`src/rtl/fetch_pc_sequencer_pkg.sv`:
```
// Shared types and constants for the fetch PC sequencer: widths, the fetch FSM
// state set and the redirect-source priority helper.
package fetch_pc_sequencer_pkg;

  localparam int XLEN = 64;
  localparam int ILEN = 32;
  localparam logic [ILEN-1:0] NOP_INSN = 32'h0000_0013;

  typedef enum logic [2:0] {
    ST_BOOT,
    ST_FETCH,
    ST_WAIT,
    ST_DRAIN,
    ST_HALTED
  } fetch_state_e;

  typedef enum logic [1:0] {
    RD_NONE,
    RD_TRAP,
    RD_MRET,
    RD_EX
  } redir_src_e;

  // Traps outrank returns, which outrank ordinary branch/jump redirects.
  function automatic redir_src_e pickRedirect(input logic trap, input logic mret, input logic ex);
    if (trap) return RD_TRAP;
    if (mret) return RD_MRET;
    if (ex) return RD_EX;
    return RD_NONE;
  endfunction

endpackage

```
`src/rtl/fetch_pc_sequencer_out_buf.sv`:
```
// One-entry valid/ready holding register between instruction memory and decode;
// a flush discards whatever it holds.
module fetch_pc_sequencer_out_buf
  import fetch_pc_sequencer_pkg::*;
(
  input  logic            clk,
  input  logic            reset,
  input  logic            load_i,
  input  logic [ILEN-1:0] instr_i,
  input  logic [XLEN-1:0] pc_i,
  input  logic            flush_i,
  input  logic            ready_i,
  output logic            valid_o,
  output logic [ILEN-1:0] instr_o,
  output logic [XLEN-1:0] pc_o
);

  logic            valid_q, valid_d;
  logic [ILEN-1:0] instr_q, instr_d;
  logic [XLEN-1:0] pc_q, pc_d;

  // Flush wins over a same-cycle load so a squashed response never reaches decode.
  always_comb begin
    valid_d = valid_q;
    instr_d = instr_q;
    pc_d    = pc_q;
    if (flush_i) begin
      valid_d = 1'b0;
    end else if (load_i) begin
      valid_d = 1'b1;
      instr_d = instr_i;
      pc_d    = pc_i;
    end else if (valid_q && ready_i) begin
      valid_d = 1'b0;
    end
  end

  always_ff @(posedge clk or posedge reset) begin
    if (reset) begin
      valid_q <= 1'b0;
      instr_q <= NOP_INSN;
      pc_q    <= '0;
    end else begin
      valid_q <= valid_d;
      instr_q <= instr_d;
      pc_q    <= pc_d;
    end
  end

  assign valid_o = valid_q;
  assign instr_o = valid_q ? instr_q : NOP_INSN;
  assign pc_o    = valid_q ? pc_q : '0;

endmodule

```
`src/rtl/fetch_pc_sequencer.sv`:
```
// Steers the external PC register (hold / advance / redirect), runs the single-
// outstanding fetch handshake and drops responses made stale by a redirect.
module fetch_pc_sequencer
  import fetch_pc_sequencer_pkg::*;
(
  input  logic            clk,
  input  logic            reset,
  input  logic [XLEN-1:0] pc_cur_i,
  output logic [XLEN-1:0] pc_next_o,
  output logic            pc_branch_o,
  output logic            imem_req_o,
  output logic [XLEN-1:0] imem_addr_o,
  input  logic            imem_gnt_i,
  input  logic            imem_rvalid_i,
  input  logic [ILEN-1:0] imem_rdata_i,
  output logic            if_valid_o,
  output logic [ILEN-1:0] if_instr_o,
  output logic [XLEN-1:0] if_pc_o,
  input  logic            if_ready_i,
  input  logic            trap_req_i,
  input  logic [XLEN-1:0] trap_vec_i,
  input  logic            mret_req_i,
  input  logic [XLEN-1:0] mret_epc_i,
  input  logic            ex_redirect_i,
  input  logic [XLEN-1:0] ex_target_i,
  input  logic            halt_req_i,
  output logic            flush_o,
  output logic            misalign_err_o
);

  fetch_state_e    state_q, state_d;
  logic [XLEN-1:0] fetchPc_q, fetchPc_d;
  redir_src_e      redirSrc;
  logic            redirect;
  logic [XLEN-1:0] rawTarget;
  logic            bufValid;
  logic            canAccept;
  logic            gntFire;
  logic            outstanding;
  logic            bufLoad;

  // Redirects are ignored for the single boot cycle.
  always_comb begin
    redirSrc = RD_NONE;
    if (state_q != ST_BOOT) redirSrc = pickRedirect(trap_req_i, mret_req_i, ex_redirect_i);
    redirect = (redirSrc != RD_NONE);
    case (redirSrc)
      RD_TRAP: rawTarget = trap_vec_i;
      RD_MRET: rawTarget = mret_epc_i;
      RD_EX:   rawTarget = ex_target_i;
      default: rawTarget = pc_cur_i;
    endcase
  end

  assign canAccept   = !bufValid || if_ready_i;
  assign imem_req_o  = (state_q == ST_FETCH) && canAccept && !halt_req_i;
  assign imem_addr_o = pc_cur_i;
  assign gntFire     = imem_req_o && imem_gnt_i;
  assign outstanding = (((state_q == ST_WAIT) || (state_q == ST_DRAIN)) && !imem_rvalid_i) || gntFire;
  assign bufLoad     = (state_q == ST_WAIT) && imem_rvalid_i && !redirect;

  assign pc_branch_o    = !(gntFire && !redirect);
  assign pc_next_o      = redirect ? {rawTarget[XLEN-1:2], 2'b00} : pc_cur_i;
  assign flush_o        = redirect;
  assign misalign_err_o = redirect && (rawTarget[1:0] != 2'b00);

  // A redirect with a grant still in flight must first swallow that response.
  always_comb begin
    state_d   = state_q;
    fetchPc_d = gntFire ? pc_cur_i : fetchPc_q;
    if (redirect) begin
      state_d = outstanding ? ST_DRAIN : ST_FETCH;
    end else begin
      case (state_q)
        ST_BOOT:   state_d = ST_FETCH;
        ST_FETCH:  if (gntFire) state_d = ST_WAIT;
                   else if (halt_req_i) state_d = ST_HALTED;
        ST_WAIT:   if (imem_rvalid_i) state_d = ST_FETCH;
        ST_DRAIN:  if (imem_rvalid_i) state_d = ST_FETCH;
        ST_HALTED: if (!halt_req_i) state_d = ST_FETCH;
        default:   state_d = ST_BOOT;
      endcase
    end
  end

  always_ff @(posedge clk or posedge reset) begin
    if (reset) begin
      state_q   <= ST_BOOT;
      fetchPc_q <= '0;
    end else begin
      state_q   <= state_d;
      fetchPc_q <= fetchPc_d;
    end
  end

  fetch_pc_sequencer_out_buf u_outBuf (
    .clk     (clk),
    .reset   (reset),
    .load_i  (bufLoad),
    .instr_i (imem_rdata_i),
    .pc_i    (fetchPc_q),
    .flush_i (redirect),
    .ready_i (if_ready_i),
    .valid_o (bufValid),
    .instr_o (if_instr_o),
    .pc_o    (if_pc_o)
  );

  assign if_valid_o = bufValid;

endmodule

```
`config.mk`:
```
export PLATFORM = ihp-sg13g2
export DESIGN_NAME = fetch_pc_sequencer
export DESIGN_NICKNAME = d
export VERILOG_FILES = /design/src/rtl/fetch_pc_sequencer_pkg.sv /design/src/rtl/fetch_pc_sequencer_out_buf.sv /design/src/rtl/fetch_pc_sequencer.sv
export SDC_FILE = /design/constraint.sdc
export NUM_CORES = 1
export LEC_CHECK = 0
export BUFFER_PORTS_ARGS = -buffer_cell sg13g2_buf_1
export CAP_MARGIN = 0
export CORE_ASPECT_RATIO = 0.5
export CORE_MARGIN = 22
export CORE_UTILIZATION = 35
export CTS_BUF_LIST = sg13g2_buf_2 sg13g2_buf_4 sg13g2_buf_8
export DETAILED_ROUTE_END_ITERATION = 8
export GPL_TIMING_DRIVEN = 1
export PLACE_DENSITY = 0.71
export SLEW_MARGIN = 10
export SYNTH_ARGS = -nofsm -noshare
export SYNTH_HDL_FRONTEND = slang
export SYNTH_SLANG_ARGS = --single-unit
```
`constraint.sdc`:
```
create_clock -name clk -period 5.9 [get_ports clk]
set_clock_uncertainty 0.1 [all_clocks]
set_input_delay 0.885 -clock clk [delete_from_list [all_inputs] [get_ports clk]]
set_output_delay 0.885 -clock clk [all_outputs]
set_load 0.02 [all_outputs]
```
# Word level (Yosys, flattened, before mapping)
# Cells that the tools add are included.
dict set report word_totals {
  ff_bits 164
  romBits 0
  mem_bits_rw 0
  output_inout_bits 229
  latchBits 0
  mem_count 0
  elab_cells 71
}
dict set report classes {
  n_mul 0
  reduce_logical 25
  order_cmp 0
  muxes 30
  n_addsub 0
  bitwise_logic 1
  div_mod_pow 0
  eq_ne 10
  shift 0
}
# operator count
set ops {}
lappend ops {{one-hot mux 64 bit (3 select lines)} 1}
lappend ops {{2-to-1 mux 64 bit} 2}
lappend ops {{2-to-1 mux 32 bit} 1}
lappend ops {{2-to-1 mux 2 bit} 8}
lappend ops {{2-to-1 mux 3 bit} 5}
lappend ops {{2-to-1 mux 1 bit} 12}
lappend ops {{one-hot mux 3 bit (4 select lines)} 1}
lappend ops {{logical AND 1 bit} 9}
lappend ops {{== test 3 x 2 -> 1 bit (second input constant)} 2}
lappend ops {{nonzero test 3 bit} 2}
lappend ops {{logical NOT 1 bit} 5}
lappend ops {{== test 2 bit (second input constant)} 2}
lappend ops {{inequality test 4 bit (second input constant)} 1}
lappend ops {{nonzero test 2 bit} 2}
lappend ops {{== test 3 x 1 -> 1 bit (second input constant)} 1}
lappend ops {{== test 3 bit (second input constant)} 1}
lappend ops {{logical NOT 3 bit} 1}
lappend ops {{logical OR 1 bit} 3}
lappend ops {{inequality test 3 x 1 -> 1 bit (second input constant)} 1}
lappend ops {{inequality test 3 bit (second input constant)} 1}
lappend ops {{AND reduction 3 bit} 1}
lappend ops {{== test 2 x 1 -> 1 bit (second input constant)} 1}
lappend ops {{AND reduction 2 bit} 1}
lappend ops {{OR reduction 2 bit} 1}
lappend ops {{NOT 1 bit} 1}

# Logic depth before layout (Yosys ltp)
dict set report logic_depth {
  depth_word 16
  depth_mapped 8
  ltp_nobuf 3
}

# Cells and area by module
# Synthesis repeated with hierarchy kept, for this count alone.
dict set report unflattened {
  hier_cells 785
  hier_area_um2 15927.5
}
# module area_each_um2 cells_each instances
set modules_own_cells {}
lappend modules_own_cells {fetch_pc_sequencer 8042.1 466 1}
lappend modules_own_cells {fetch_pc_sequencer_out_buf 7885.4 319 1}

# Worst setup path before layout
# OpenSTA, ideal clock, no wires.
dict set report synth_path {
  kind {input -> output}
  start {in trap_req_i}
  end {out pc_next_o[10]}
  required_ps 4915
  slack_ps 3355
  cell_stages 6
  t_arrival_ps 1560
  path_cell_list {buf_4 nor3_2 buf_4 buf_1 o21ai_1 nand4_1}
}
dict set report synth_via {
  elab_chain_len 7
  word_cells_on_any_way 10
  classes_between {eq/ne: 3; mux: 6; reduce/logical: 1}
}
# element line_no
set synth_rtl {}
lappend synth_rtl {{start, declared} fetch_pc_sequencer.sv:20} ;# input logic trap_req_i,
lappend synth_rtl {{2-to-1 mux 1 bit *} fetch_pc_sequencer_pkg.sv:26} ;# if (trap) return RD_TRAP;
lappend synth_rtl {{2-to-1 mux 1 bit *} fetch_pc_sequencer.sv:45} ;# if (state_q != ST_BOOT) redirSrc = pickRedirect(trap_req_i, mret_req_i, ex_redirect_i);
lappend synth_rtl {{2-to-1 mux 2 bit *} fetch_pc_sequencer_pkg.sv:27} ;# if (mret) return RD_MRET;
lappend synth_rtl {{2-to-1 mux 2 bit *} fetch_pc_sequencer.sv:45}
lappend synth_rtl {{== test 2 bit or == test 2 x 1 -> 1 bit (tied branches)} fetch_pc_sequencer.sv:47} ;# case (redirSrc)
lappend synth_rtl {{one-hot mux 64 bit (3 select lines)} fetch_pc_sequencer.sv:47}
lappend synth_rtl {{2-to-1 mux 64 bit *} fetch_pc_sequencer.sv:63} ;# assign pc_next_o = redirect ? {rawTarget[XLEN-1:2], 2'b00} : pc_cur_i;
lappend synth_rtl {{end, declared} fetch_pc_sequencer.sv:9} ;# output logic [XLEN-1:0] pc_next_o,
# Mark *: on every way between the ends. The rest lies on a longest branch, timed or not. The select of a mux whose other input is x is not followed.

# Worst setup path after layout
dict set report layout_path {
  start {in trap_req_i}
  end {out pc_next_o[54]}
}
# Same word-level chain as after synthesis.

==> impl_metrics.env <==
export IMPL_hold_worst_slack_ns=0.2105
export IMPL_grt_overflow=0
export IMPL_min_period_ns=3.705
export IMPL_ys_types=25
export IMPL_viasPerCell=6.242
export IMPL_crit_top_cell="buf_1"
export IMPL_drt_pass1_iterations=5
export IMPL_die_area_mm2=0.06987
export IMPL_rrSetupSlack_ns=3.56
export IMPL_holdPathStages=1
export IMPL_synth_net_count=1229
export IMPL_netlist_instances=932
export IMPL_worst_pin_slew_ns=0.6642
export IMPL_wire_per_inst_um=37.45
export IMPL_cts_tree="built"
export IMPL_netlist_area_mm2=0.01665
export IMPL_clk_path_buf_depth=3
export IMPL_busiest_layer="Metal2"
export IMPL_path_class="input port to output pin"
export IMPL_clk_latency_ns=0.31
export IMPL_cp_data_arrival_time_ns=2.72
export IMPL_max_cap_violations=0
export IMPL_p_leak_nw=1696
export IMPL_setup_tns_ns=0
export IMPL_taps=0
export IMPL_syn_to_final_growth_pct=28.03
export IMPL_fp_dieW_um=352.5
export IMPL_coreArea_mm2=0.04659
export IMPL_cts_htree_levels=5
export IMPL_status="finished, violations left"
export IMPL_postRouteAntennaNets=0
export IMPL_grtUsagemetal3_pct=14.75
export IMPL_r2r_end="u_outBuf.pc_q[57]"
export IMPL_post_cts_setup_buffers=0
export IMPL_grt_use_total_pct=10.12
export IMPL_yosys_area_share_xor_xnor_pct=0.08716
export IMPL_port_buffers=525
export IMPL_rsz0062_at_grt="no"
export IMPL_rows=40
export IMPL_synth_mux_area_fraction_pct=17.43
export IMPL_drv_fanout=1
export IMPL_fillers=2794
export IMPL_worstRegToRegCells=7
export IMPL_fin_crit_sh_pct=62.79
export IMPL_crit_path_end_kind="output pin"
export IMPL_worstPathMaxFanout=8
export IMPL_syn_avg_cell_area_um2=17.87
export IMPL_final_util_pct=45.76
export IMPL_io_pin_count=526
export IMPL_yosysWarnings=1
export IMPL_synth_comb_area_leader="simple AND/OR/NAND/NOR gates"
export IMPL_worstHoldStart="fetchPc_q[22]"
export IMPL_synth_simple_area_share_pct=21.74
export IMPL_die_h_um=198.2
export IMPL_path_cells="buf_1 > buf_1 > nor2_1 > buf_1 > buf_1 > buf_1 > buf_1 > nand4_1 > nand4_1 > buf_1"
export IMPL_synth_compound_area_share_pct=3.726
export IMPL_use_metal4_pct=0.2947
export IMPL_clockRootBuffer="buf_8"
export IMPL_start_kind="input port"
export IMPL_clock_sinks=164
export IMPL_maxSlewViolCount=0
export IMPL_cts_made_buffers=49
export IMPL_path_clk_slew_ns=0.03
export IMPL_peakVddDrop_uv=1500
export IMPL_grt_max_degree=17
export IMPL_finalPower_w=0.003049
export IMPL_setup_violations=0
export IMPL_crit_required_ns=4.91
export IMPL_slew_headroom_pct=73.51
export IMPL_drive_gt1_share_pct=3.464
export IMPL_cp_slowest_cell="buf_1"
export IMPL_grt_pass1_wl_um=78800
export IMPL_hold_viol_final=0
export IMPL_antenna_found_initial=0
export IMPL_fin_nets=1796
export IMPL_cts_resized=0
export IMPL_power_density_mw_per_mm2=143.0
export IMPL_cp_startpoint="trap_req_i"
export IMPL_rr_startpoint="state_q[1]"
export IMPL_detail_route_wirelength_um=56220
export IMPL_seq_area_mm2=0.008034
export IMPL_start_util_pct=35.74
export IMPL_gr_usage_metal2_pct=26.58
export IMPL_max_stage_delay_ns=0.27
export IMPL_grt_pass1_vias=9591
export IMPL_ys_seq_elements=164
export IMPL_drtIter0Drc=523
export IMPL_whs_endpoint="u_outBuf.pc_q[22]"
export IMPL_antenna_cells=0
export IMPL_violations="fanout limit"
export IMPL_postCtsHoldBufs=0
export IMPL_vias=9369
export IMPL_hp_class="register to register"
export IMPL_dp_final_hpwl_um=48230
export IMPL_place_congestion=0.5800
export IMPL_multi_input_area_mm2=0.007158
export IMPL_synth_seq_area_share_pct=48.25
export IMPL_timing_fmax_mhz=269.9
export IMPL_post_route_drc_count=0
## cell usage after synthesis
library cell  number  share of area (%)
a21o_1             1              0.076
buf_1            121                5.3
a21oi_1            2               0.11
and3_1             1              0.076
nor4_1             2               0.13
or3_1              2               0.15
dfrbpq_1         164                 48
nor2b_1            6               0.33
o21ai_1           65                3.5
or2_1              2               0.11
inv_1              8               0.26
nand2_1            3               0.13
nor2_1             2              0.087
buf_2             20                1.1
and4_1             1              0.087
and2_1            93                5.1
nand3_1          126                6.9
mux2_1           160                 17
nand2b_1           3               0.16
xnor2_1            1              0.087
nand4_1          126                8.2
nor3_1             2               0.11
nor3_2             2               0.20
buf_4             10               0.87
buf_8              9                1.3
## per-stage QoR
stage | area, um2 | setup slack (ns) | instances
floorplan | 16650 | 1.917 | 932
global placement | 20140 | 2.327 | 1448
detailed placement | 20140 | 2.238 | 1448
CTS | 21320 | 2.231 | 1501
global route | 21320 | 2.067 | 1501
finish | 21320 | 2.195 | 1501
## cells in the final DEF, fill, tap and decap left out
master / netlist / final
buf_8: 9 / 49
or2_1: 2 / 2
dfrbpq_1: 164 / 164
inv_1: 8 / 12
a21oi_1: 2 / 2
nor4_1: 2 / 2
nand4_1: 126 / 126
a21o_1: 1 / 1
or3_1: 2 / 2
and3_1: 1 / 1
buf_2: 20 / 1
nor3_1: 2 / 2
xnor2_1: 1 / 1
o21ai_1: 65 / 65
nand3_1: 126 / 126
nor2_1: 2 / 2
and4_1: 1 / 1
mux2_1: 160 / 160
nand2b_1: 3 / 3
buf_1: 121 / 675
nand2_1: 3 / 3
nor2b_1: 6 / 6
nor3_2: 2 / 2
and2_1: 93 / 93
## kinds of logic (layout without fill, tap and decap cells)
logic type                after synthesis  after routing
and+or+nand+nor                       371            371
buffers and inverters                 168            737
DFF                                   164            164
muxes                                 160            160
AOI/OAI and AO/OA                      68             68
xor gates and xnor gates                1              1
## worst max-delay path by stage
| stage | endpoint | slack, ns | depth (start not counted) |
|---|---|---|---|
| 6_report | pc_next_o[54] | 2.20 | 10 |
| 5_1_grt | pc_next_o[54] | 2.07 | 10 |
| 4_1_cts | pc_next_o[54] | 2.23 | 10 |
| 3_5_place_dp | pc_next_o[54] | 2.24 | 10 |
| 3_3_place_gp | pc_next_o[57] | 2.33 | 10 |
| 2_1_floorplan | fetchPc_q[0] | 1.92 | 1 |
## layout make-up
type	count	area share [%]
sequential	164	37.68
multi-input combinational	600	33.57
timing repair buffer	676	23.02
clock buffer	49	5.421
inverter	8	0.2042
clock inverter	4	0.1021
## state kept, by name, summed over array words and instances, names as in the netlist
register	flops
u_outBuf.pc_q	64
u_outBuf.valid_o	1
state_q	3
u_outBuf.instr_q	32
fetchPc_q	64
## routing by layer
metal   vias up  wire [um]
Metal5        -        282
Metal4       13       3035
Metal3      400      21860
Metal2     4370      31040
Metal1     4586          -
## worst max-delay path, delay by kind of cell
| family | cells | cell delay [ns] |
|---|---|---|
| simple gates | 3 | 0.48 |
| buf+inv | 7 | 1.34 |
## power by group
part	switching, W	total [W]	internal, W
logic	0.000201	0.000364	0.000163
clock network	0.000337	0.000947	0.000609
registers	0.0000475	0.00174	0.00169
(Power assumes the default switching activity.)
